This design was run with modified .lib files in place of the original ASAP7 PDK's. Gate delays, capacitances and power were changed (see the excerpt below), so these are not the results of the original ASAP7. The PDK's .lef, .gds and wire RC files are unchanged.

--- src/rtl/uart_mem_arbiter.sv ---
`default_nettype none
// ============================================================================
// Module   : uart_mem_arbiter
// Brief    : Round-robin arbiter sharing one memory port between the UART
//            monitor (M) and the CPU data bus (C), with a hung-memory timeout.
// Revision : 1.0
// ============================================================================
module uart_mem_arbiter #(
  parameter int          TMO_W     = 8,
  parameter logic [31:0] TMO_RDATA = 32'hDEADBEEF
) (
  input  logic        clk,
  input  logic        rst,
  // monitor requester
  input  logic        m_req,
  input  logic        m_we,
  input  logic [31:0] m_adr,
  input  logic [31:0] m_wdata,
  output logic        m_done,
  output logic [31:0] m_rdata,
  // CPU requester
  input  logic        c_req,
  input  logic        c_we,
  input  logic [31:0] c_adr,
  input  logic [31:0] c_wdata,
  output logic        c_done,
  output logic [31:0] c_rdata,
  // memory side
  output logic        mem_req,
  output logic        mem_we,
  output logic [31:0] mem_adr,
  output logic [31:0] mem_wdata,
  input  logic        mem_ack,
  input  logic [31:0] mem_rdata,
  // status
  output logic        tmo_err,
  output logic        owner
);

  typedef enum logic [1:0] {
    S_IDLE = 2'd0,
    S_BUSY = 2'd1,
    S_DONE = 2'd2
  } state_t;

  // The counter is compared one short of all-ones so that the cycle in which
  // it saturates is also the last cycle mem_req is seen high.
  localparam logic [TMO_W-1:0] c_tmo_pre_sat = {TMO_W{1'b1}} - TMO_W'(1);

  state_t             r_state;
  logic               r_last_grant;
  logic [TMO_W-1:0]   r_tmo_cnt;
  logic               r_owner;
  logic               r_mem_req;
  logic               r_mem_we;
  logic [31:0]        r_mem_adr;
  logic [31:0]        r_mem_wdata;
  logic               r_m_done;
  logic               r_c_done;
  logic [31:0]        r_m_rdata;
  logic [31:0]        r_c_rdata;
  logic               r_tmo_err;

  logic               w_any_req;
  logic               w_grant_c;
  logic               w_tmo_hit;
  logic               w_complete;
  logic [31:0]        w_cpl_rdata;

  assign w_any_req   = m_req | c_req;
  // On a tie the requester that did not win last time is served.
  assign w_grant_c   = (m_req & c_req) ? ~r_last_grant : c_req;
  assign w_tmo_hit   = (r_tmo_cnt == c_tmo_pre_sat);
  assign w_complete  = mem_ack | w_tmo_hit;
  assign w_cpl_rdata = mem_ack ? mem_rdata : TMO_RDATA;

  always_ff @(posedge clk) begin
    if (rst) begin
      r_state      <= S_IDLE;
      r_last_grant <= 1'b1;
      r_tmo_cnt    <= '0;
      r_owner      <= 1'b0;
      r_mem_req    <= 1'b0;
      r_mem_we     <= 1'b0;
      r_mem_adr    <= '0;
      r_mem_wdata  <= '0;
      r_m_done     <= 1'b0;
      r_c_done     <= 1'b0;
      r_m_rdata    <= '0;
      r_c_rdata    <= '0;
      r_tmo_err    <= 1'b0;
    end else begin
      r_m_done  <= 1'b0;
      r_c_done  <= 1'b0;
      r_tmo_err <= 1'b0;
      case (r_state)
        S_IDLE: begin
          r_tmo_cnt <= '0;
          if (w_any_req) begin
            r_owner     <= w_grant_c;
            r_mem_req   <= 1'b1;
            r_mem_we    <= w_grant_c ? c_we    : m_we;
            r_mem_adr   <= w_grant_c ? c_adr   : m_adr;
            r_mem_wdata <= w_grant_c ? c_wdata : m_wdata;
            r_state     <= S_BUSY;
          end
        end
        S_BUSY: begin
          if (w_complete) begin
            r_mem_req    <= 1'b0;
            r_last_grant <= r_owner;
            // A real ack in the saturating cycle wins over the timeout.
            r_tmo_err    <= ~mem_ack;
            if (r_owner) begin
              r_c_done <= 1'b1;
              if (!r_mem_we) r_c_rdata <= w_cpl_rdata;
            end else begin
              r_m_done <= 1'b1;
              if (!r_mem_we) r_m_rdata <= w_cpl_rdata;
            end
            r_state <= S_DONE;
          end else begin
            r_tmo_cnt <= r_tmo_cnt + 1'b1;
          end
        end
        S_DONE: begin
          r_tmo_cnt <= '0;
          r_state   <= S_IDLE;
        end
        default: begin
          r_state <= S_IDLE;
        end
      endcase
    end
  end

  assign m_done    = r_m_done;
  assign m_rdata   = r_m_rdata;
  assign c_done    = r_c_done;
  assign c_rdata   = r_c_rdata;
  assign mem_req   = r_mem_req;
  assign mem_we    = r_mem_we;
  assign mem_adr   = r_mem_adr;
  assign mem_wdata = r_mem_wdata;
  assign tmo_err   = r_tmo_err;
  assign owner     = r_owner;

endmodule
`default_nettype wire

--- config.mk ---
export PLATFORM = asap7
export DESIGN_NAME = uart_mem_arbiter
export DESIGN_NICKNAME = d
export VERILOG_FILES = /design/src/rtl/uart_mem_arbiter.sv
export SDC_FILE = /design/constraint.sdc
export NUM_CORES = 1
export LEC_CHECK = 0
export BC_NLDM_LIB_FILES = /design/modified/asap7sc7p5t_AO_RVT_FF_nldm_211120.lib /design/modified/asap7sc7p5t_INVBUF_RVT_FF_nldm_220122.lib /design/modified/asap7sc7p5t_OA_RVT_FF_nldm_211120.lib /design/modified/asap7sc7p5t_SIMPLE_RVT_FF_nldm_211120.lib /design/modified/asap7sc7p5t_SEQ_RVT_FF_nldm_220123.lib
export BUFFER_PORTS_ARGS = -buffer_cell BUFx4_ASAP7_75t_R
export CAP_MARGIN = 20
export CORE_MARGIN = 1
export CORE_UTILIZATION = 40
export CORNER = BC
export DETAILED_ROUTE_END_ITERATION = 10
export PLACE_DENSITY_LB_ADDON = 0.1
export SLEW_MARGIN = 20
export SYNTH_ARGS = -nofsm -noshare
export SYNTH_HDL_FRONTEND = slang
export SYNTH_SLANG_ARGS = --single-unit
--- constraint.sdc ---
# times in ps, capacitances in fF
create_clock -name clk -period 160 [get_ports clk]
set_clock_uncertainty 15 [all_clocks]
set_input_delay 8 -clock clk [delete_from_list [all_inputs] [get_ports clk]]
set_output_delay 8 -clock clk [all_outputs]
set_load 1 [all_outputs]
--- asap7_excerpts/config.mk ---
# Excerpt of asap7/config.mk
# The design's config.mk overrides what is set with ?=.
export DONT_USE_CELLS          = *x1p*_ASAP7* *xp*_ASAP7*
export DONT_USE_CELLS          += SDF* ICG*
export IO_PLACER_H             ?= M4
export IO_PLACER_V             ?= M5
export MIN_ROUTING_LAYER       ?= M2
export MIN_CLK_ROUTING_LAYER   ?= M4
export MAX_ROUTING_LAYER       ?= M7
--- asap7_excerpts/tech.lef ---
# Excerpt of asap7/lef/asap7_tech_1x_201209.lef
LAYER M2
  TYPE ROUTING ;
  DIRECTION HORIZONTAL ;
  WIDTH 0.018 ;
  PITCH 0.045 0.036 ;
END M2
LAYER M3
  TYPE ROUTING ;
  DIRECTION VERTICAL ;
  PITCH 0.036 ;
  WIDTH 0.018 ;
END M3
LAYER M4
  TYPE ROUTING ;
  DIRECTION HORIZONTAL ;
  PITCH 0.048 ;
  WIDTH 0.024 ;
END M4
LAYER M5
  TYPE ROUTING ;
  DIRECTION VERTICAL ;
  PITCH 0.048 ;
  WIDTH 0.024 ;
END M5
LAYER M6
  TYPE ROUTING ;
  DIRECTION HORIZONTAL ;
  PITCH 0.064 ;
  WIDTH 0.032 ;
END M6
LAYER M7
  TYPE ROUTING ;
  DIRECTION VERTICAL ;
  PITCH 0.064 ;
  WIDTH 0.032 ;
  TYPE ROUTING ;
  DIRECTION VERTICAL ;
END M7
# Excerpt of asap7/lef/asap7sc7p5t_28_R_1x_220121a.lef
SITE asap7sc7p5t
  CLASS CORE ;
  SIZE 0.054 BY 0.270 ;
END asap7sc7p5t
--- asap7_excerpts/setRC.tcl ---
# Excerpt of asap7/setRC.tcl
# Resistance in kohm and capacitance in fF, per um of wire. Final timing uses extracted values instead.
set_layer_rc -layer M2 -resistance 4.62311E-02 -capacitance 1.84542E-01
set_layer_rc -layer M3 -resistance 3.63251E-02 -capacitance 1.53955E-01
set_layer_rc -layer M4 -resistance 2.03083E-02 -capacitance 1.89434E-01
set_layer_rc -layer M5 -resistance 1.93005E-02 -capacitance 1.71593E-01
set_layer_rc -layer M6 -resistance 1.18619E-02 -capacitance 1.76146E-01
set_layer_rc -layer M7 -resistance 1.25311E-02 -capacitance 1.47030E-01
set_wire_rc -signal -resistance 3.23151E-02 -capacitance 1.73323E-01
set_wire_rc -clock -resistance 5.13971E-02 -capacitance 1.44549E-01
--- asap7_excerpts/modified/cells.lib ---
/* modified .lib (not the original values) */
/* Excerpt of the modified library that the flow read. It holds, for a selection of cell families,
   the type with the most total area after synthesis (run 1). Some cells of the worst setup path
   after layout (run 1) are included. Some of that path's arcs have their delay table, with only the
   index points near the path's slews and loads. Where several tables fit an arc's edges, the
   slowest sets its delay; tables that set no delay on this path are left out. Further tables are
   examples, with their first few index points only. Units and nominal conditions, the same in each
   file, are given once. Everything else is left out. */
/* /design/modified/asap7sc7p5t_AO_RVT_FF_nldm_211120.lib (modified) */
library (asap7sc7p5t_AO_RVT_FF_nldm_211120) {
  delay_model : table_lookup;
  capacitive_load_unit (1,ff);
  leakage_power_unit : "1pW";
  time_unit : "1ps";
  voltage_unit : "1V";
  nom_voltage : 0.77;
  lu_table_template (delay_template_7x7_x1) {
    variable_1 : input_net_transition;
    variable_2 : total_output_net_capacitance;
  }
  power_lut_template (power_template_7x7_x1) {
    variable_1 : input_transition_time;
    variable_2 : total_output_net_capacitance;
  }
  cell (AO21x1_ASAP7_75t_R) {
    area : 0.08748;
    leakage_power () {
      value : 63.1516;
    }
    pin (Y) {
      direction : output;
      function : "(A1 * A2) + (B)";
      timing () {
        related_pin : "A1";
        timing_sense : positive_unate;
        timing_type : combinational;
        cell_rise (delay_template_7x7_x1) {
          index_1 ("5, 10");
          index_2 ("0.72, 1.44");
          values ( \
            "13.6591, 16.1789", \
            "14.6317, 17.1556" \
          );
        }
      }
      internal_power () {
        related_pin : "B";
        when : "(!A1 * !A2)";
        rise_power (power_template_7x7_x1) {
          index_1 ("5, 10");
          index_2 ("0.72, 1.44");
          values ( \
            "0.16816, 0.176071", \
            "0.160086, 0.166595" \
          );
        }
      }
    }
    pin (A1) {
      direction : input;
      capacitance : 0.545607;
    }
    pin (A2) {
      direction : input;
      capacitance : 0.558072;
    }
    pin (B) {
      direction : input;
      capacitance : 0.558327;
    }
  }
}
/* /design/modified/asap7sc7p5t_INVBUF_RVT_FF_nldm_220122.lib (modified) */
library (asap7sc7p5t_INVBUF_RVT_FF_nldm_211120) {
  lu_table_template (delay_template_7x7_x1) {
    variable_1 : input_net_transition;
    variable_2 : total_output_net_capacitance;
  }
  cell (BUFx2_ASAP7_75t_R) {
    area : 0.0729;
    leakage_power () {
      value : 57.4059;
    }
    pin (Y) {
      direction : output;
      function : "A";
    }
    pin (A) {
      direction : input;
      capacitance : 0.623205;
    }
  }
  cell (BUFx6f_ASAP7_75t_R) {
    area : 0.1458;
    pin (Y) {
      direction : output;
      function : "A";
      timing () {
        related_pin : "A";
        timing_sense : positive_unate;
        timing_type : combinational;
        cell_fall (delay_template_7x7_x1) {
          index_1 ("10, 20, 40, 80");
          index_2 ("2.88, 5.76, 11.52, 23.04");
          values ( \
            "13.4988, 15.1339, 17.9225, 22.8231", \
            "16.605, 18.2655, 21.003, 25.9008", \
            "21.0632, 22.8159, 25.6803, 30.6838", \
            "27.3168, 29.2226, 32.3031, 37.4817" \
          );
        }
      }
    }
    pin (A) {
      direction : input;
      capacitance : 1.43981;
    }
  }
  cell (INVx1_ASAP7_75t_R) {
    area : 0.04374;
    leakage_power () {
      value : 25.7668;
    }
    pin (Y) {
      direction : output;
      function : "!A";
      timing () {
        related_pin : "A";
        timing_sense : negative_unate;
        timing_type : combinational;
        cell_rise (delay_template_7x7_x1) {
          index_1 ("5, 10, 20");
          index_2 ("0.72, 1.44");
          values ( \
            "6.33211, 8.73981", \
            "8.13408, 10.7901", \
            "10.6842, 14.2122" \
          );
        }
      }
    }
    pin (A) {
      direction : input;
      capacitance : 0.758925;
    }
  }
}
/* /design/modified/asap7sc7p5t_OA_RVT_FF_nldm_211120.lib (modified) */
library (asap7sc7p5t_OA_RVT_FF_nldm_211120) {
  lu_table_template (delay_template_7x7_x1) {
    variable_1 : input_net_transition;
    variable_2 : total_output_net_capacitance;
  }
  power_lut_template (power_template_7x7_x1) {
    variable_1 : input_transition_time;
    variable_2 : total_output_net_capacitance;
  }
  cell (OA211x2_ASAP7_75t_R) {
    area : 0.11664;
    leakage_power () {
      value : 91.1921;
    }
    pin (Y) {
      direction : output;
      function : "(A1 * B * C) + (A2 * B * C)";
      timing () {
        related_pin : "B";
        timing_sense : positive_unate;
        timing_type : combinational;
        when : "(A1 * !A2 * C)";
        cell_rise (delay_template_7x7_x1) {
          index_1 ("5, 10, 20");
          index_2 ("1.44, 2.88");
          values ( \
            "21.3843, 24.4591", \
            "22.475, 25.5489", \
            "24.7596, 27.834" \
          );
        }
      }
      internal_power () {
        related_pin : "C";
        when : "(!A1 * A2 * B)";
        rise_power (power_template_7x7_x1) {
          index_1 ("5, 10, 20");
          index_2 ("1.44, 2.88, 5.76");
          values ( \
            "0.220103, 0.225857, 0.234713", \
            "0.218061, 0.223621, 0.232553", \
            "0.215528, 0.220225, 0.222964" \
          );
        }
      }
    }
    pin (A1) {
      direction : input;
      capacitance : 0.476226;
    }
    pin (A2) {
      direction : input;
      capacitance : 0.501969;
    }
    pin (B) {
      direction : input;
      capacitance : 0.384575;
    }
    pin (C) {
      direction : input;
      capacitance : 0.39359;
    }
  }
  cell (OAI21x1_ASAP7_75t_R) {
    area : 0.11664;
    pin (Y) {
      direction : output;
      function : "(!A1 * !A2) + (!B)";
      timing () {
        related_pin : "B";
        timing_sense : negative_unate;
        timing_type : combinational;
        when : "(!A1 * A2)";
        cell_fall (delay_template_7x7_x1) {
          index_1 ("5, 10");
          index_2 ("5.76, 11.52");
          values ( \
            "17.8879, 30.1983", \
            "19.4354, 31.7524" \
          );
        }
      }
    }
    pin (A1) {
      direction : input;
      capacitance : 1.0905;
    }
    pin (A2) {
      direction : input;
      capacitance : 0.94945;
    }
    pin (B) {
      direction : input;
      capacitance : 1.21342;
    }
  }
}
/* /design/modified/asap7sc7p5t_SIMPLE_RVT_FF_nldm_211120.lib (modified) */
library (asap7sc7p5t_SIMPLE_RVT_FF_nldm_250407) {
  lu_table_template (delay_template_7x7) {
    variable_1 : input_net_transition;
    variable_2 : total_output_net_capacitance;
  }
  cell (AND2x4_ASAP7_75t_R) {
    area : 0.1458;
    pin (Y) {
      direction : output;
      function : "(A * B)";
      timing () {
        related_pin : "B";
        timing_sense : positive_unate;
        timing_type : combinational;
        cell_rise (delay_template_7x7) {
          index_1 ("5, 10, 20");
          index_2 ("2.88, 5.76, 11.52");
          values ( \
            "17.5615, 20.6815, 26.0761", \
            "19.3829, 22.498, 27.8925", \
            "22.6056, 25.7391, 31.1319" \
          );
        }
      }
    }
    pin (A) {
      direction : input;
      capacitance : 0.913915;
    }
    pin (B) {
      direction : input;
      capacitance : 0.880713;
    }
  }
  cell (AND3x1_ASAP7_75t_R) {
    area : 0.08748;
    cell_leakage_power : 46.4273;
    leakage_power () {
      value : 46.4273;
    }
    pin (Y) {
      direction : output;
      function : "(A * B * C)";
    }
    pin (A) {
      direction : input;
      capacitance : 0.529191;
    }
    pin (B) {
      direction : input;
      capacitance : 0.496082;
    }
    pin (C) {
      direction : input;
      capacitance : 0.522788;
    }
  }
  cell (NAND2x1_ASAP7_75t_R) {
    area : 0.08748;
    cell_leakage_power : 41.623;
    leakage_power () {
      value : 41.623;
    }
    pin (Y) {
      direction : output;
      function : "(!A) + (!B)";
      timing () {
        related_pin : "B";
        timing_sense : negative_unate;
        timing_type : combinational;
        cell_rise (delay_template_7x7) {
          index_1 ("10, 20, 40");
          index_2 ("0.72, 1.44");
          values ( \
            "9.05249, 11.503", \
            "11.6536, 14.8944", \
            "15.4625, 19.7084" \
          );
        }
      }
    }
    pin (A) {
      direction : input;
      capacitance : 1.0574;
    }
    pin (B) {
      direction : input;
      capacitance : 1.05894;
    }
  }
  cell (NOR2x1_ASAP7_75t_R) {
    area : 0.08748;
    cell_leakage_power : 46.7904;
    leakage_power () {
      value : 46.7904;
    }
    pin (Y) {
      direction : output;
      function : "(!A * !B)";
      timing () {
        related_pin : "A";
        timing_sense : negative_unate;
        timing_type : combinational;
        cell_rise (delay_template_7x7) {
          index_1 ("5, 10, 20");
          index_2 ("0.72, 1.44, 2.88");
          values ( \
            "7.68816, 9.82867, 14.0152", \
            "9.06912, 11.278, 15.4855", \
            "10.8482, 13.4818, 18.157" \
          );
        }
      }
    }
    pin (A) {
      direction : input;
      capacitance : 0.947813;
    }
    pin (B) {
      direction : input;
      capacitance : 0.960645;
    }
  }
  cell (OR3x1_ASAP7_75t_R) {
    area : 0.08748;
    cell_leakage_power : 50.9647;
    leakage_power () {
      value : 50.9647;
    }
    pin (Y) {
      direction : output;
      function : "(A) + (B) + (C)";
      timing () {
        related_pin : "A";
        timing_sense : positive_unate;
        timing_type : combinational;
        cell_rise (delay_template_7x7) {
          index_1 ("5, 10");
          index_2 ("0.72, 1.44, 2.88");
          values ( \
            "8.4877, 10.2562, 13.5709", \
            "9.68337, 11.4541, 14.7752" \
          );
        }
      }
    }
    pin (A) {
      direction : input;
      capacitance : 0.732138;
    }
    pin (B) {
      direction : input;
      capacitance : 0.686769;
    }
    pin (C) {
      direction : input;
      capacitance : 0.72382;
    }
  }
  cell (XOR2x2_ASAP7_75t_R) {
    area : 0.16038;
    cell_leakage_power : 96.2092;
    leakage_power () {
      value : 96.2092;
    }
    pin (Y) {
      direction : output;
      function : "(A * !B) + (!A * B)";
      timing () {
        related_pin : "A";
        timing_sense : non_unate;
        timing_type : combinational;
        cell_rise (delay_template_7x7) {
          index_1 ("5, 10");
          index_2 ("1.44, 2.88");
          values ( \
            "30.5122, 33.927", \
            "32.4503, 35.8706" \
          );
        }
      }
    }
    pin (A) {
      direction : input;
      capacitance : 0.826536;
    }
    pin (B) {
      direction : input;
      capacitance : 0.897844;
    }
  }
}
/* /design/modified/asap7sc7p5t_SEQ_RVT_FF_nldm_220123.lib (modified) */
library (asap7sc7p5t_SEQ_RVT_FF_nldm_220123) {
  lu_table_template (delay_template_7x7) {
    variable_1 : input_net_transition;
    variable_2 : total_output_net_capacitance;
  }
  power_lut_template (passive_power_template_7x1) {
    variable_1 : input_transition_time;
  }
  cell (DFFHQNx1_ASAP7_75t_R) {
    area : 0.2916;
    leakage_power () {
      value : 158.233;
    }
    pin (QN) {
      direction : output;
      function : "IQN";
    }
    pin (CLK) {
      direction : input;
      capacitance : 0.454149;
      internal_power () {
        when : "(!D * !QN)";
        fall_power (passive_power_template_7x1) {
          index_1 ("5, 10");
          values ( \
            "0.912422, 0.905057" \
          );
        }
      }
    }
    pin (D) {
      direction : input;
      capacitance : 0.540574;
    }
    ff (IQN,IQNN) {
      clocked_on : "CLK";
      next_state : "!D";
    }
  }
  cell (DFFHQNx2_ASAP7_75t_R) {
    area : 0.30618;
    pin (QN) {
      direction : output;
      function : "IQN";
      timing () {
        related_pin : "CLK";
        timing_sense : non_unate;
        timing_type : rising_edge;
        cell_rise (delay_template_7x7) {
          index_1 ("10, 20, 40");
          index_2 ("2.88, 5.76, 11.52");
          values ( \
            "35.833, 40.7646, 48.6962", \
            "37.9029, 42.8146, 50.7376", \
            "40.913, 45.8242, 53.7473" \
          );
        }
      }
    }
    pin (CLK) {
      direction : input;
      capacitance : 0.454104;
    }
    pin (D) {
      direction : input;
      capacitance : 0.540751;
    }
    ff (IQN,IQNN) {
      clocked_on : "CLK";
      next_state : "!D";
    }
  }
}
The following results are with the modified .lib, not the original.
# ---- Word-level counts from Yosys, hierarchy flattened
# Cells that the tools add are included.
dict set report op_classes {
  n_addsub 1
  eq_ne 6
  muxes 15
  bitwise_logic 9
  reduce_logical 12
}
# op count
set ops {}
lappend ops {{32-bit two-way mux} 3}
lappend ops {{8-bit one-hot mux with 2 select lines} 1}
lappend ops {{8-bit by 1-bit adder with 8-bit output (second input constant)} 1}
lappend ops {{8-bit == test (second input constant)} 1}
lappend ops {{8-bit two-way mux} 1}
lappend ops {{2-bit AND reduction} 4}
lappend ops {{4-bit AND reduction} 2}
lappend ops {{1-bit two-way mux} 6}
lappend ops {{2-bit inequality test (second input constant)} 3}
lappend ops {{1-bit NOT} 6}
lappend ops {{2-bit two-way mux} 2}
lappend ops {{2-bit one-hot mux with 2 select lines} 1}
lappend ops {{2-bit nonzero test} 2}
lappend ops {{3-bit AND reduction} 1}
lappend ops {{3-bit OR reduction} 1}
lappend ops {{2-bit by 1-bit == test with 1-bit output (second input constant)} 1}
lappend ops {{2-bit == test (second input constant)} 1}
lappend ops {{2-bit zero test} 1}
lappend ops {{1-bit OR} 2}
lappend ops {{1-bit one-hot mux with 2 select lines} 1}
lappend ops {{2-bit OR reduction} 1}
lappend ops {{1-bit AND} 1}
dict set report word_totals {
  register_bits 145
  out_inout_bits 134
  word_cells 56
}

# ---- Logic depth before layout (Yosys ltp)
# Gate-level depths: netlist (run 1).
dict set report depth {
  ltp_word 4
  depth_mapped 6
  mapped_depth_nobuf 4
}

# ---- Worst setup path before layout (run 1)
# No wires, ideal clock.
dict set report synth_path {
  path_kind {reg-to-reg}
  start {register r_tmo_cnt[5]}
  end {register r_c_rdata[10], in the netlist c_rdata[10]}
  setup_time_ps 12.0
  arrival_time_ps 160.0
  path_slack_ps -27.1
  path_stages_with_launch 6
  path_buffers 1
  synth_period_minus_slack_ps 187.1
  cell_sequence {DFFHQNx1 -> OR3x1 -> OR4x2 -> AOI211x1 -> BUFx3 -> OA22x2}
}
dict set report synth_via {
  elab_chain_len 3
}
# item line_no
set synth_lines {}
lappend synth_lines {{from (decl)} 52} ;# logic [TMO_W-1:0] r_tmo_cnt;
lappend synth_lines {{from (signal assigned)} 123} ;# r_tmo_cnt <= r_tmo_cnt + 1'b1;
lappend synth_lines {{8-bit == test} 73} ;# assign w_tmo_hit = (r_tmo_cnt == c_tmo_pre_sat);
lappend synth_lines {{1-bit OR} 74} ;# assign w_complete = mem_ack | w_tmo_hit;
lappend synth_lines {{4-bit AND reduction (no line)} -}
lappend synth_lines {{to (signal assigned)} 116} ;# if (!r_mem_we) r_c_rdata <= w_cpl_rdata;
lappend synth_lines {{to (decl)} 61} ;# logic [31:0] r_c_rdata;
# Every way passes these cells.
# A chain may end at the register's enable or synchronous reset.

# ---- Final worst setup path (run 1)
dict set report layout_path {
  start {register r_state[0]}
  end {register r_mem_adr[23], in the netlist mem_adr[23]}
}
dict set report layout_via {
  elab_chain_len 2
}
# item line_no
set layout_lines {}
lappend layout_lines {{from (decl)} 50} ;# state_t r_state;
lappend layout_lines {{from (signal assigned)} 79} ;# r_state <= S_IDLE;
lappend layout_lines {{from (signal assigned)} 105} ;# r_state <= S_BUSY;
lappend layout_lines {{from (signal assigned)} 121} ;# r_state <= S_DONE;
lappend layout_lines {{2-bit zero test} 96} ;# case (r_state)
lappend layout_lines {{2-bit AND reduction (no line)} -}
lappend layout_lines {{to (signal assigned)} 103} ;# r_mem_adr <= w_grant_c ? c_adr : m_adr;
lappend layout_lines {{to (decl)} 56} ;# logic [31:0] r_mem_adr;
# Every way passes these cells.

# ---- Use of the excerpt's cells after synthesis (run 1)
# cell count area_um2
set synth_cells_by_type {}
lappend synth_cells_by_type {DFFHQNx1 145 42.282}
lappend synth_cells_by_type {OA211x2 148 17.263}
lappend synth_cells_by_type {AO21x1 98 8.573}
lappend synth_cells_by_type {NAND2x1 71 6.211}
lappend synth_cells_by_type {INVx1 140 6.124}
lappend synth_cells_by_type {NOR2x1 49 4.287}
lappend synth_cells_by_type {BUFx2 56 4.082}
lappend synth_cells_by_type {OR3x1 8 0.700}
lappend synth_cells_by_type {AND3x1 7 0.612}
lappend synth_cells_by_type {OAI21x1 5 0.583}
lappend synth_cells_by_type {XOR2x2 2 0.321}
lappend synth_cells_by_type {AND2x4 1 0.146}
lappend synth_cells_by_type {BUFx6f 1 0.146}
lappend synth_cells_by_type {{types not in the excerpt (14)} 89 11.504}
lappend synth_cells_by_type {{all cells} 820 102.833}

# ---- Worst setup path after layout (run 1), arc by arc
# With extracted wires. A load is pins plus wire; the timer also models wire resistance, so a delay can differ from the table's value at that load.
dict set report layout_path_start {
  path_kind {reg-to-reg}
  launch_clk_at_ps 64.6
}
# cell arc edges wire_delay_in_ps input_transition_ps load_fF arc_delay_ps t_out_ps
set layout_path_arcs {}
lappend layout_path_arcs {DFFHQNx2 {CLK -> QN} {rise -> rise} 0.0 12.7 3.70 37.6 102.2}
lappend layout_path_arcs {AND2x4 {B -> Y} {rise -> rise} 0.3 18.6 2.33 21.5 124.0}
lappend layout_path_arcs {OAI21x1 {B -> Y} {rise -> fall} 0.3 9.6 6.35 20.5 144.8}
lappend layout_path_arcs {BUFx6f {A -> Y} {fall -> fall} 0.2 38.3 11.15 23.7 168.7}
lappend layout_path_arcs {BUFx6f {A -> Y} {fall -> fall} 3.1 18.1 8.64 18.7 190.5}
lappend layout_path_arcs {NAND2x1 {B -> Y} {fall -> rise} 0.9 12.0 0.57 9.0 200.4}
lappend layout_path_arcs {OA211x2 {B -> Y} {rise -> rise} 0.0 13.2 0.82 21.9 222.3}
dict set report layout_path_end {
  arrival_time_ps 222.4
  required_ps 202.8
  path_slack_ps -19.6
}

The following results are with the modified .lib, not the original.
==> report_table.html, run 1 <==
<table>
<tr><th>Metric</th><th>Value</th></tr>
<tr><th colspan="2">Run</th></tr>
<tr><td># Max-Cap Violations</td><td>0</td></tr>
<tr><th colspan="2">Critical path</th></tr>
<tr><td>Critical Path Source Type</td><td>flip-flop</td></tr>
<tr><td>Worst EP arrival</td><td>222 ps</td></tr>
<tr><td>Data required time of the critical path</td><td>203 ps</td></tr>
<tr><td>Setup Crit Path Kind</td><td>reg -&gt; reg</td></tr>
<tr><td>Crit. End Element</td><td>flip-flop</td></tr>
<tr><td>Crit-path max FO</td><td>10</td></tr>
<tr><th colspan="2">Placement</th></tr>
<tr><td>Number of buffer cells added on primary ports</td><td>300</td></tr>
<tr><td>Final HPWL from detailed placement</td><td>2.00 mm</td></tr>
<tr><td>Gp weighted congestion</td><td>0.556</td></tr>
<tr><th colspan="2">Yosys</th></tr>
<tr><td>Xor-xnor portion of the synthesized cell area</td><td>0.312%</td></tr>
<tr><td>Sequential-to-total area share from yosys stat</td><td>41.1%</td></tr>
<tr><td>Net count after synthesis</td><td>987</td></tr>
<tr><td>Yosys top cell by area</td><td>DFFHQNx1_ASAP7_75t_R</td></tr>
<tr><td>Synth top area share</td><td>41.1%</td></tr>
<tr><td>Synthesis Warnings</td><td>1</td></tr>
<tr><td>Ranking of synthesized cells by area</td><td>DFFHQNx1_ASAP7_75t_R (41%), OA211x2_ASAP7_75t_R (17%), AO21x1_ASAP7_75t_R (8.3%)</td></tr>
<tr><td>Netlist area before placement</td><td>103 µm²</td></tr>
<tr><td>Main combinational cell family by area after synthesis</td><td>compound AO/OA/AOI/OAI gates</td></tr>
<tr><td>Mean instance size in the synthesized netlist</td><td>0.125 µm²</td></tr>
<tr><td>Fraction of the mapped netlist area in adder cells</td><td>0%</td></tr>
<tr><td>Synthesized instance count</td><td>820</td></tr>
<tr><td>Count of state elements after synthesis</td><td>145</td></tr>
<tr><td>Area share of and/or/nand/nor cells after synthesis</td><td>14.0%</td></tr>
<tr><td>Yosys cell types</td><td>27</td></tr>
<tr><td>Compound-cell area share of the yosys netlist</td><td>33.3%</td></tr>
<tr><th colspan="2">Clock tree</th></tr>
<tr><td>Total number of clock tree sinks</td><td>145</td></tr>
<tr><td>CTS root buffer</td><td>BUFx4_ASAP7_75t_R</td></tr>
<tr><td>Maximum buffer depth of the clock tree</td><td>2</td></tr>
<tr><td>Total CTS buffers</td><td>17</td></tr>
<tr><td>Clock tree from TritonCTS</td><td>built</td></tr>
<tr><td>Clock edge transition at the registers on the reported setup and hold paths</td><td>13 ps</td></tr>
<tr><td>Clock H-tree levels</td><td>4</td></tr>
<tr><td>Insertion delay of the later-clocked pin in the worst-skew pair</td><td>66 ps</td></tr>
<tr><th colspan="2">Routing</th></tr>
<tr><td>WL per Instance</td><td>1.98 µm</td></tr>
<tr><td>Detail-routed via count per cell</td><td>6.38</td></tr>
<tr><td>Number of iterations in the first detailed-routing pass</td><td>4</td></tr>
<tr><td>Final Routed Wirelength</td><td>3.40 mm</td></tr>
<tr><td>ANT nets after route</td><td>0</td></tr>
<tr><td>Number of vias after detailed routing</td><td>11000</td></tr>
<tr><td>Remaining routing DRC violations</td><td>0</td></tr>
<tr><td>Detailed Route Iter0 Violations</td><td>255</td></tr>
<tr><th colspan="2">Die</th></tr>
<tr><td>Die Span X</td><td>18.0 µm</td></tr>
<tr><td>Num ports</td><td>301</td></tr>
<tr><td>Die ar.</td><td>325 µm²</td></tr>
<tr><td>Floorplan die height</td><td>18.0 µm</td></tr>
<tr><td># rows</td><td>59</td></tr>
<tr><td>Placeable core area</td><td>255 µm²</td></tr>
<tr><td>Initial cell density of the core</td><td>40.4%</td></tr>
<tr><th colspan="2">STA</th></tr>
<tr><td>Clock period minus final worst setup slack</td><td>180 ps</td></tr>
<tr><td>Final-layout setup total negative slack</td><td>-1884 ps</td></tr>
<tr><td>Final WS setup</td><td>-19.6 ps</td></tr>
<tr><td>Slew at the pin with the worst max-slew slack</td><td>93.6 ps</td></tr>
<tr><td>Achievable frequency</td><td>5570 MHz</td></tr>
<tr><td>Number of hold violations in the final report</td><td>0</td></tr>
<tr><td># setup viols final</td><td>141</td></tr>
<tr><td>RSZ-0062 raised after global routing</td><td>yes</td></tr>
<tr><td>Portion of the clock cycle consumed by the worst path in the final layout</td><td>112%</td></tr>
<tr><td>Max-Slew Margin vs Limit</td><td>70.8%</td></tr>
<tr><td>Number of max-slew violations in the final report</td><td>0</td></tr>
<tr><th colspan="2">Power</th></tr>
<tr><td>Overall power consumption</td><td>4.53 mW</td></tr>
<tr><td>Power per cell area</td><td>24800 nW/µm²</td></tr>
<tr><td>Switching power as a share of total power</td><td>28.2%</td></tr>
<tr><td>Total internal power</td><td>3.25 mW</td></tr>
<tr><td>Maximum VDD drop</td><td>10.6 mV</td></tr>
<tr><td>Switching component of the power</td><td>1.28 mW</td></tr>
<tr><td>Clock Power Share</td><td>27.0%</td></tr>
<tr><td>Share of total power in sequential cells</td><td>45.0%</td></tr>
<tr><td>Combinational cell fraction of total power</td><td>28.0%</td></tr>
<tr><td>Static Leak</td><td>93.7 nW</td></tr>
<tr><th colspan="2">Cells and area</th></tr>
<tr><td>Number of antenna repair diodes</td><td>0</td></tr>
<tr><td>Combined area of the multi-input logic cells</td><td>50.9 µm²</td></tr>
<tr><td>Total Nets Final</td><td>1757</td></tr>
<tr><td>Register Area</td><td>42.4 µm²</td></tr>
<tr><td>P&amp;R area growth vs syn</td><td>77.1%</td></tr>
<tr><td>Fraction of final layout cells with drive strength greater than 1</td><td>68.5%</td></tr>
<tr><td>Filler cell count</td><td>1159</td></tr>
<tr><th colspan="2">Global route</th></tr>
<tr><td>Via count of the first global-routing pass</td><td>9313</td></tr>
<tr><td>GRT Total Usage</td><td>10.9%</td></tr>
<tr><td>Maximum number of pins on one net before global-route repair</td><td>49</td></tr>
<tr><td>Wire length of the first global-routing pass</td><td>4.60 mm</td></tr>
<tr><td>Remaining global-route overflow</td><td>0</td></tr>
<tr><th colspan="2">Status</th></tr>
<tr><td>Run status</td><td>complete, but fails checks</td></tr>
<tr><td>Violated checks</td><td>setup timing</td></tr>
<tr><th colspan="2">Min path</th></tr>
<tr><td>Classification of the worst-slack hold path</td><td>in -&gt; reg</td></tr>
</table>
[cells in the mapped netlist]
master,instances
OR3x1_ASAP7_75t_R,8
AND2x4_ASAP7_75t_R,1
OA211x2_ASAP7_75t_R,148
INVx1_ASAP7_75t_R,140
BUFx6f_ASAP7_75t_R,1
AND3x1_ASAP7_75t_R,7
AOI211x1_ASAP7_75t_R,2
NAND2x1_ASAP7_75t_R,71
BUFx2_ASAP7_75t_R,56
AO32x1_ASAP7_75t_R,2
OR2x2_ASAP7_75t_R,1
AO21x1_ASAP7_75t_R,98
INVx2_ASAP7_75t_R,2
OA22x2_ASAP7_75t_R,48
AND2x2_ASAP7_75t_R,5
AOI221x1_ASAP7_75t_R,1
AND5x2_ASAP7_75t_R,2
AND4x1_ASAP7_75t_R,3
OR4x2_ASAP7_75t_R,2
OR4x1_ASAP7_75t_R,5
INVx3_ASAP7_75t_R,1
BUFx3_ASAP7_75t_R,13
XOR2x2_ASAP7_75t_R,2
DFFHQNx1_ASAP7_75t_R,145
NOR2x1_ASAP7_75t_R,49
OAI21x1_ASAP7_75t_R,5
OR5x1_ASAP7_75t_R,2
[placed cells by master (no fill, tap or decap), drive strengths merged]
cell     synthesis  layout
BUF             70     837
INV            143     151
OA211          148     148
DFFHQN         145     145
AO21            98      98
NAND2           71      71
NOR2            49      49
OA22            48      48
OR3              8       8
AND3             7       7
OR4              7       7
AND2             6       6
CKINVDC          0       6
OAI21            5       5
AND5             2       4
AND4             3       3
OR5              2       2
AOI211           2       2
XOR2             2       2
AO32             2       2
OR2              1       1
AOI221           1       1
[per-layer routing]
metal	track usage [%]	wire (µm)	vias to the layer above
M7	0	0	-
M6	0	0	0
M5	3.36	163	2
M4	4.06	366	190
M3	21.7	1690	761
M2	24.2	1180	5659
M1	-	-	4361
[what timing repair did]
action                                  in CTS  in global routing
endpoints found under the setup margin     140                140
gates cloned                                 7                  5
pin swaps                                   19                 37
hold buffers                               255                188
gates resized for setup                     32                 40
endpoints found under the hold margin      144                 72
setup buffers                                7                  6
[area by class of cell]
cell class	count	area share [%]
flip-flops and latches	145	23.3
well taps	118	1.89
clock inverters	14	1.52
repair buffers	819	39.8
inverters	143	3.55
multi-input cells	464	27.9
clock buffers	18	2.02
[kinds of logic after synthesis]
family / after synthesis
AOI/OAI and AO/OA: 304
buffers and inverters: 213
and+or+nand+nor: 156
DFF: 145
xor gates and xnor gates: 2
[final timing paths]
path,startpoint,to,slack (ps),cells past startpoint
min,c_wdata[30],mem_wdata[30],1,5
min reg2reg,mem_req,mem_req,23,1
max reg2reg,r_state[0],mem_adr[23],-20,6
max,r_state[0],mem_adr[23],-20,6
[registers in the layout, summed over array words and instances (netlist names)]
| name | cells |
|---|---|
| c_rdata | 32 |
| m_rdata | 32 |
| mem_adr | 32 |
| mem_wdata | 32 |
| r_tmo_cnt | 8 |
| r_state | 2 |
| c_done | 1 |
| m_done | 1 |
| mem_req | 1 |
| mem_we | 1 |
| owner | 1 |
| r_last_grant | 1 |
| tmo_err | 1 |
[critical path, stage by stage, from the launching register on]
cell and delay (ps):
DFFHQNx2_ASAP7_75t_R 38, AND2x4_ASAP7_75t_R 21, OAI21x1_ASAP7_75t_R 20, BUFx6f_ASAP7_75t_R 24
BUFx6f_ASAP7_75t_R 19, NAND2x1_ASAP7_75t_R 9, OA211x2_ASAP7_75t_R 22
[through the flow]
| stage | std cells | cell area, µm² | utilization, % | hold WS (ps) | worst slack (ps) |
|---|---|---|---|---|---|
| floorplan | 820 | 104 | - | 1.16 | -26.0 |
| finish | 1721 | 182 | 71.5 | 1.19 | -19.6 |
| detailed placement | 1222 | 138 | 54.1 | 19.0 | -19.7 |
| global route | 1721 | 182 | 71.5 | 0.0932 | -23.8 |
| global placement | 1222 | 138 | 54.1 | 18.3 | -19.0 |
| CTS | 1523 | 166 | 65.1 | -26.4 | -12.4 |
[power by group through the flow]
stage | clock network, mW | logic, mW | registers, mW
3_5_place_dp | 0 | 0.948 | 2.08
4_1_cts | 1.23 | 1.12 | 2.03
6_report | 1.22 | 1.27 | 2.04
5_1_grt | 1.28 | 1.32 | 2.04
2_1_floorplan | 0 | 0.593 | 2.07
3_3_place_gp | 0 | 0.948 | 2.08
No activity file was read; power rests on OpenSTA's default activity.
==> inputs of run 2 (changes only) <==
- CORE_ASPECT_RATIO: not set -> 0.7
The following results are with the modified .lib, not the original.
==> run 2 against run 1 <==
Compared with the run above:
- global-route usage rose by 0.22 points
- largest power group unchanged
- largest cell class unchanged
- critical path type unchanged
- the run still ends with setup timing unresolved
- total power fell by 1.6%
- die area rose by 0.32%
==> report_table.html, run 2 (synthesis results as in run 1) <==
<table>
<tr><th>Metric</th><th>Value</th></tr>
<tr><th colspan="2">Placement</th></tr>
<tr><td>Number of buffer cells added on primary ports</td><td>300</td></tr>
<tr><td>Final HPWL from detailed placement</td><td>1.97 mm</td></tr>
<tr><td>Gp weighted congestion</td><td>0.564</td></tr>
<tr><th colspan="2">Critical path</th></tr>
<tr><td>Delay contributed by the slowest stage of the critical path</td><td>33 ps</td></tr>
<tr><td>Worst EP arrival</td><td>221 ps</td></tr>
<tr><td>Crit-path max FO</td><td>24</td></tr>
<tr><td>Path depth of the worst reg2reg path</td><td>5</td></tr>
<tr><td>Slowest cell on the critical path</td><td>OR4x2_ASAP7_75t_R</td></tr>
<tr><td>Crit. End Element</td><td>flip-flop</td></tr>
<tr><td>List of cells traversed by the critical path</td><td>OR3x1 -&gt; OR4x2 -&gt; AOI211x1 -&gt; BUFx6f -&gt; OA22x2</td></tr>
<tr><td>Critical Path Source Type</td><td>flip-flop</td></tr>
<tr><td>Data required time of the critical path</td><td>202 ps</td></tr>
<tr><td>Setup Crit Path Kind</td><td>reg -&gt; reg</td></tr>
<tr><th colspan="2">Cells and area</th></tr>
<tr><td>Number of antenna repair diodes</td><td>0</td></tr>
<tr><td>Leading cell type in the layout, fill and taps excluded</td><td>BUFx2_ASAP7_75t_R</td></tr>
<tr><td>Fraction of final layout cells with drive strength greater than 1</td><td>68.5%</td></tr>
<tr><td>P&amp;R area growth vs syn</td><td>74.8%</td></tr>
<tr><td>Most used cells in the layout excluding fill and tap cells</td><td>BUFx2_ASAP7_75t_R (458), BUFx4_ASAP7_75t_R (302), OA211x2_ASAP7_75t_R (148)</td></tr>
<tr><td>Final core area utilization</td><td>71.1%</td></tr>
<tr><td>Total Nets Final</td><td>1759</td></tr>
<tr><th colspan="2">Routing</th></tr>
<tr><td>Remaining routing DRC violations</td><td>0</td></tr>
<tr><td>Number of vias after detailed routing</td><td>11100</td></tr>
<tr><td>WL per Instance</td><td>2.01 µm</td></tr>
<tr><td>Number of iterations in the first detailed-routing pass</td><td>4</td></tr>
<tr><td>Detailed Route Iter0 Violations</td><td>285</td></tr>
<tr><td>ANT nets after route</td><td>0</td></tr>
<tr><td>Detail-routed via count per cell</td><td>6.49</td></tr>
<tr><td>Final Routed Wirelength</td><td>3.42 mm</td></tr>
<tr><th colspan="2">STA</th></tr>
<tr><td>Final-layout setup total negative slack</td><td>-2011 ps</td></tr>
<tr><td>Hold Slack</td><td>2.33 ps</td></tr>
<tr><td>Max-Slew Margin vs Limit</td><td>60.4%</td></tr>
<tr><td>Final WS setup</td><td>-19.8 ps</td></tr>
<tr><td>Slew at the pin with the worst max-slew slack</td><td>127 ps</td></tr>
<tr><td>Portion of the clock cycle consumed by the worst path in the final layout</td><td>112%</td></tr>
<tr><td>Clock period minus final worst setup slack</td><td>180 ps</td></tr>
<tr><td>Number of hold violations in the final report</td><td>0</td></tr>
<tr><td># setup viols final</td><td>144</td></tr>
<tr><td>Number of max-slew violations in the final report</td><td>0</td></tr>
<tr><td>RSZ-0062 raised after global routing</td><td>yes</td></tr>
<tr><td>Achievable frequency</td><td>5560 MHz</td></tr>
<tr><th colspan="2">Clock tree</th></tr>
<tr><td>Total number of clock tree sinks</td><td>145</td></tr>
<tr><td>Clock tree from TritonCTS</td><td>built</td></tr>
<tr><td>Insertion delay of the later-clocked pin in the worst-skew pair</td><td>65 ps</td></tr>
<tr><td>Total CTS buffers</td><td>17</td></tr>
<tr><td>Clock H-tree levels</td><td>4</td></tr>
<tr><td>Maximum buffer depth of the clock tree</td><td>2</td></tr>
<tr><td>Clock edge transition at the registers on the reported setup and hold paths</td><td>12 ps</td></tr>
<tr><td>CTS root buffer</td><td>BUFx4_ASAP7_75t_R</td></tr>
<tr><th colspan="2">Global route</th></tr>
<tr><td>Maximum number of pins on one net before global-route repair</td><td>49</td></tr>
<tr><td>Remaining global-route overflow</td><td>0</td></tr>
<tr><td>Via count of the first global-routing pass</td><td>9432</td></tr>
<tr><td>Wire length of the first global-routing pass</td><td>4.72 mm</td></tr>
<tr><td>GRT Total Usage</td><td>11.1%</td></tr>
<tr><th colspan="2">Power</th></tr>
<tr><td>Maximum VDD drop</td><td>8.54 mV</td></tr>
<tr><td>Power per cell area</td><td>24800 nW/µm²</td></tr>
<tr><td>Static Leak</td><td>92.9 nW</td></tr>
<tr><th colspan="2">Die</th></tr>
<tr><td>Initial cell density of the core</td><td>40.7%</td></tr>
<tr><td>Die Span X</td><td>21.2 µm</td></tr>
<tr><td>Floorplan die height</td><td>15.4 µm</td></tr>
<tr><td># rows</td><td>49</td></tr>
<tr><td>Placeable core area</td><td>253 µm²</td></tr>
<tr><td>Num ports</td><td>301</td></tr>
<tr><td>Die ar.</td><td>326 µm²</td></tr>
<tr><th colspan="2">Status</th></tr>
<tr><td>Run status</td><td>complete, but fails checks</td></tr>
<tr><td>Violated checks</td><td>setup timing</td></tr>
<tr><th colspan="2">Run</th></tr>
<tr><td># Max-Cap Violations</td><td>0</td></tr>
<tr><th colspan="2">Min path</th></tr>
<tr><td>Hold depth</td><td>5</td></tr>
<tr><td>Classification of the worst-slack hold path</td><td>in -&gt; reg</td></tr>
</table>
==> run 2: cell types whose count changed in the layout (fill, tap and decap cells not counted), sizes merged <==
cell / change
CKINVDC: -6
BUF: +11
INV: -1
AND5: -2
==> run 2: per-layer routing <==
metal / vias up / wire length, µm / global-route usage, %
M1: 4357 / - / -
M5: 0 / 194 / 4.50
M3: 779 / 1640 / 20.7
M6: 0 / 0 / 0
M2: 5689 / 1220 / 24.6
M7: - / 0 / 0
M4: 226 / 357 / 4.89
==> run 2: worst max-delay path, delay by kind of cell (launching register included) <==
family                 cells  cell delay, ps
AO/OA/AOI/OAI              2              39
flip-flops                 1              31
AND/OR/NAND/NOR            2              57
buffers and inverters      1              20
==> run 2: path summary, 6_finish.rpt <==
kind	start	endpoint	slack, ps
setup / recovery	r_tmo_cnt[1]	m_rdata[3]	-20
hold / removal	c_adr[10]	mem_adr[10]	2
setup reg to reg	r_tmo_cnt[1]	m_rdata[3]	-20
hold reg to reg	mem_req	mem_req	23
==> run 2: area by class of cell <==
cell class                 instances  area, µm²
fill                            1135       73.1
multi-input combinational        462       50.3
timing repair buffer             823       72.8
clock buffer                      25       4.61
inverter                         143       6.49
sequential                       145       42.3
tap                               98       2.86
clock inverter                     7      0.437
==> run 2: through the flow <==
| stage | power, mW | cell area, µm² | setup WS [ps] | std cells |
|---|---|---|---|---|
| 3_3_place_gp | 3.02 | 137 | -16.8 | 1196 |
| 4_1_cts | 4.32 | 163 | -14.5 | 1489 |
| 3_5_place_dp | 3.02 | 137 | -18.5 | 1196 |
| 6_report | 4.46 | 180 | -19.8 | 1703 |
| 5_1_grt | 4.56 | 180 | -25.0 | 1703 |
| 2_1_floorplan | 2.67 | 104 | -26.0 | 820 |
==> run 2: power by group <==
| group | internal [mW] | switching, mW | leakage (nW) |
|---|---|---|---|
| logic | 0.752 | 0.517 | 65.0 |
| registers | 1.94 | 0.0987 | 24.9 |
| clock network | 0.622 | 0.525 | 3.03 |
==> run 2: repair_timing <==
item / 4_1_cts / 5_1_grt
hold buffers: 249 / 207
endpoints found under the hold margin: 145 / 86
setup endpoints to repair: 139 / 146
setup buffers: 6 / 1
pin swaps: 13 / 19
gates resized for setup: 49 / 20
gates cloned: 6 / 6
==> inputs of run 3 (changes only) <==
- CORE_MARGIN: 1 -> 2
The following results are with the modified .lib, not the original.
==> run 3 against run 2 <==
Compared with the run above:
- the run still ends with setup timing unresolved
- sequential share of layout area fell by 0.070 points
- cell count up 0.35%
- first-iteration DRC count decreased by 7.7%
- global-route usage is 1.2 points lower
- combinational power is essentially flat
- hold slack worse by 1.4 ps
- clock power decreased by 3%
- critical path type unchanged
==> report_table.html, run 3 (synthesis results as in run 1) <==
<table>
<tr><th>Metric</th><th>Value</th></tr>
<tr><th colspan="2">Critical path</th></tr>
<tr><td>Worst EP arrival</td><td>225 ps</td></tr>
<tr><td>List of cells traversed by the critical path</td><td>AND2x4 -&gt; OAI21x1 -&gt; BUFx6f -&gt; BUFx6f -&gt; NAND2x1 -&gt; OA211x2</td></tr>
<tr><td>Setup Crit Path Kind</td><td>reg -&gt; reg</td></tr>
<tr><td>Delay contributed by the slowest stage of the critical path</td><td>39 ps</td></tr>
<tr><td>Worst Setup SP</td><td>r_state[1]</td></tr>
<tr><td>Critical Path Source Type</td><td>flip-flop</td></tr>
<tr><td>Data required time of the critical path</td><td>202 ps</td></tr>
<tr><td>Slowest cell on the critical path</td><td>DFFHQNx2_ASAP7_75t_R</td></tr>
<tr><td>RR Startpoint</td><td>r_state[1]</td></tr>
<tr><td>Crit. End Element</td><td>flip-flop</td></tr>
<tr><td>Cell with the most instances on the worst path</td><td>BUFx6f_ASAP7_75t_R</td></tr>
<tr><td>Crit-path max FO</td><td>9</td></tr>
<tr><th colspan="2">Die</th></tr>
<tr><td># rows</td><td>49</td></tr>
<tr><td>Initial cell density of the core</td><td>40.8%</td></tr>
<tr><td>Die Span X</td><td>23.2 µm</td></tr>
<tr><td>Die ar.</td><td>403 µm²</td></tr>
<tr><td>Placeable core area</td><td>252 µm²</td></tr>
<tr><td>Num ports</td><td>301</td></tr>
<tr><td>Floorplan die height</td><td>17.4 µm</td></tr>
<tr><th colspan="2">STA</th></tr>
<tr><td>Slew at the pin with the worst max-slew slack</td><td>92.7 ps</td></tr>
<tr><td>Final WS setup</td><td>-22.4 ps</td></tr>
<tr><td>Clock period minus final worst setup slack</td><td>182 ps</td></tr>
<tr><td>Portion of the clock cycle consumed by the worst path in the final layout</td><td>114%</td></tr>
<tr><td>Max-Slew Margin vs Limit</td><td>71.0%</td></tr>
<tr><td>Achievable frequency</td><td>5480 MHz</td></tr>
<tr><td>Number of hold violations in the final report</td><td>0</td></tr>
<tr><td>RSZ-0062 raised after global routing</td><td>yes</td></tr>
<tr><td># setup viols final</td><td>139</td></tr>
<tr><td>Number of max-slew violations in the final report</td><td>0</td></tr>
<tr><th colspan="2">Global route</th></tr>
<tr><td>Remaining global-route overflow</td><td>0</td></tr>
<tr><td>Global routing's busiest layer</td><td>M2</td></tr>
<tr><td>M3 global-route usage</td><td>18.5%</td></tr>
<tr><td>Maximum number of pins on one net before global-route repair</td><td>51</td></tr>
<tr><td>M2 capacity usage during global routing</td><td>20.3%</td></tr>
<tr><td>Wire length of the first global-routing pass</td><td>5.08 mm</td></tr>
<tr><td>M4 Usage GRT</td><td>4.92%</td></tr>
<tr><td>GRT Total Usage</td><td>9.91%</td></tr>
<tr><td>Via count of the first global-routing pass</td><td>9442</td></tr>
<tr><th colspan="2">Routing</th></tr>
<tr><td>Remaining routing DRC violations</td><td>0</td></tr>
<tr><td>Amount of wire on M3 after detailed routing</td><td>1.90 mm</td></tr>
<tr><td>DR WL M4</td><td>441 µm</td></tr>
<tr><td>Number of iterations in the first detailed-routing pass</td><td>4</td></tr>
<tr><td>Number of vias after detailed routing</td><td>11300</td></tr>
<tr><td>ANT nets after route</td><td>0</td></tr>
<tr><td>WL per Instance</td><td>2.29 µm</td></tr>
<tr><td>M2 wire length</td><td>1.28 mm</td></tr>
<tr><td>Detail-routed via count per cell</td><td>6.59</td></tr>
<tr><td>Final Routed Wirelength</td><td>3.91 mm</td></tr>
<tr><td>Detailed Route Iter0 Violations</td><td>263</td></tr>
<tr><th colspan="2">Clock tree</th></tr>
<tr><td>CTS root buffer</td><td>BUFx4_ASAP7_75t_R</td></tr>
<tr><td>Clock tree from TritonCTS</td><td>built</td></tr>
<tr><td>Total CTS buffers</td><td>17</td></tr>
<tr><td>Clock H-tree levels</td><td>4</td></tr>
<tr><td>Insertion delay of the later-clocked pin in the worst-skew pair</td><td>64 ps</td></tr>
<tr><td>Total number of clock tree sinks</td><td>145</td></tr>
<tr><td>Clock edge transition at the registers on the reported setup and hold paths</td><td>13 ps</td></tr>
<tr><td>Maximum buffer depth of the clock tree</td><td>2</td></tr>
<tr><th colspan="2">Cells and area</th></tr>
<tr><td>Leading cell type in the layout, fill and taps excluded</td><td>BUFx2_ASAP7_75t_R</td></tr>
<tr><td>Final core area utilization</td><td>71.5%</td></tr>
<tr><td>Fraction of final layout cells with drive strength greater than 1</td><td>68.2%</td></tr>
<tr><td>Number of antenna repair diodes</td><td>0</td></tr>
<tr><td>Total Nets Final</td><td>1766</td></tr>
<tr><td>P&amp;R area growth vs syn</td><td>75.4%</td></tr>
<tr><td>Most used cells in the layout excluding fill and tap cells</td><td>BUFx2_ASAP7_75t_R (449), BUFx4_ASAP7_75t_R (300), OA211x2_ASAP7_75t_R (148)</td></tr>
<tr><td>Non-Filler Instances</td><td>1709</td></tr>
<tr><th colspan="2">Power</th></tr>
<tr><td>Power per cell area</td><td>24600 nW/µm²</td></tr>
<tr><td>Overall power consumption</td><td>4.43 mW</td></tr>
<tr><td>Maximum VDD drop</td><td>9.60 mV</td></tr>
<tr><td>Static Leak</td><td>93.8 nW</td></tr>
<tr><th colspan="2">Min path</th></tr>
<tr><td>Beginning of the worst hold path</td><td>c_adr[21]</td></tr>
<tr><td>Classification of the worst-slack hold path</td><td>in -&gt; reg</td></tr>
<tr><th colspan="2">Placement</th></tr>
<tr><td>Gp weighted congestion</td><td>0.571</td></tr>
<tr><td>Number of buffer cells added on primary ports</td><td>300</td></tr>
<tr><td>Placed cell count</td><td>1208</td></tr>
<tr><td>Final HPWL from detailed placement</td><td>2.37 mm</td></tr>
<tr><td>Worst setup timing slack at the placement stage</td><td>-21.7 ps</td></tr>
<tr><th colspan="2">Run</th></tr>
<tr><td># Max-Cap Violations</td><td>0</td></tr>
<tr><th colspan="2">Status</th></tr>
<tr><td>Run status</td><td>complete, but fails checks</td></tr>
<tr><td>Violated checks</td><td>setup timing</td></tr>
</table>
run 3: path summary, 6_finish.rpt:
check | end | slack, ps | cells after the start
setup reg to reg | mem_wdata[0] | -22 | 6
hold / removal | mem_adr[21] | 1 | 5
setup / recovery | mem_wdata[0] | -22 | 6
hold reg to reg | mem_req | 22 | 1
run 3: area by class of cell:
cell class                 instances  area (µm²)
clock buffer                      24        4.33
clock inverter                     7       0.467
fill                            1181        71.8
inverter                         143        6.50
multi-input combinational        467        50.8
sequential                       145        42.4
tap                               98        2.86
timing repair buffer             825        73.1
run 3: stage by stage:
stage | area, µm² | hold slack, ps | TNS, ps
3_5_place_dp | 138 | 19.0 | -2008
4_1_cts | 164 | -27.1 | -1839
6_report | 180 | 0.973 | -2067
5_1_grt | 180 | -0.447 | -2724
2_1_floorplan | 104 | 1.16 | -2353
3_3_place_gp | 138 | 19.0 | -1873
run 3: per-layer routing:
metal  up-vias  part of all wire [%]
M1        4381                     -
M2        5783                    33
M3         831                    48
M4         266                    11
M5           0                   7.5
M6           0                     0
M7           -                     0
run 3: what timing repair did:
action	4_1_cts	5_1_grt
gates resized for setup	28	33
setup buffers	7	6
hold buffers	252	193
gates cloned	6	6
setup endpoints to repair	137	142
pin swaps	16	13
endpoints found under the hold margin	144	79
run 3: power by group:
group / switching [mW] / leakage, nW / internal, mW
clock: 0.521 / 2.88 / 0.586
sequential: 0.0970 / 24.9 / 1.94
combinational: 0.529 / 66.0 / 0.755
run 3: critical path, delay by kind of cell (launching register included):
family / cells / cell delay (ps)
buffers and inverters: 2 / 44
and+or+nand+nor: 2 / 31
AOI/OAI and AO/OA: 2 / 40
DFF: 1 / 39
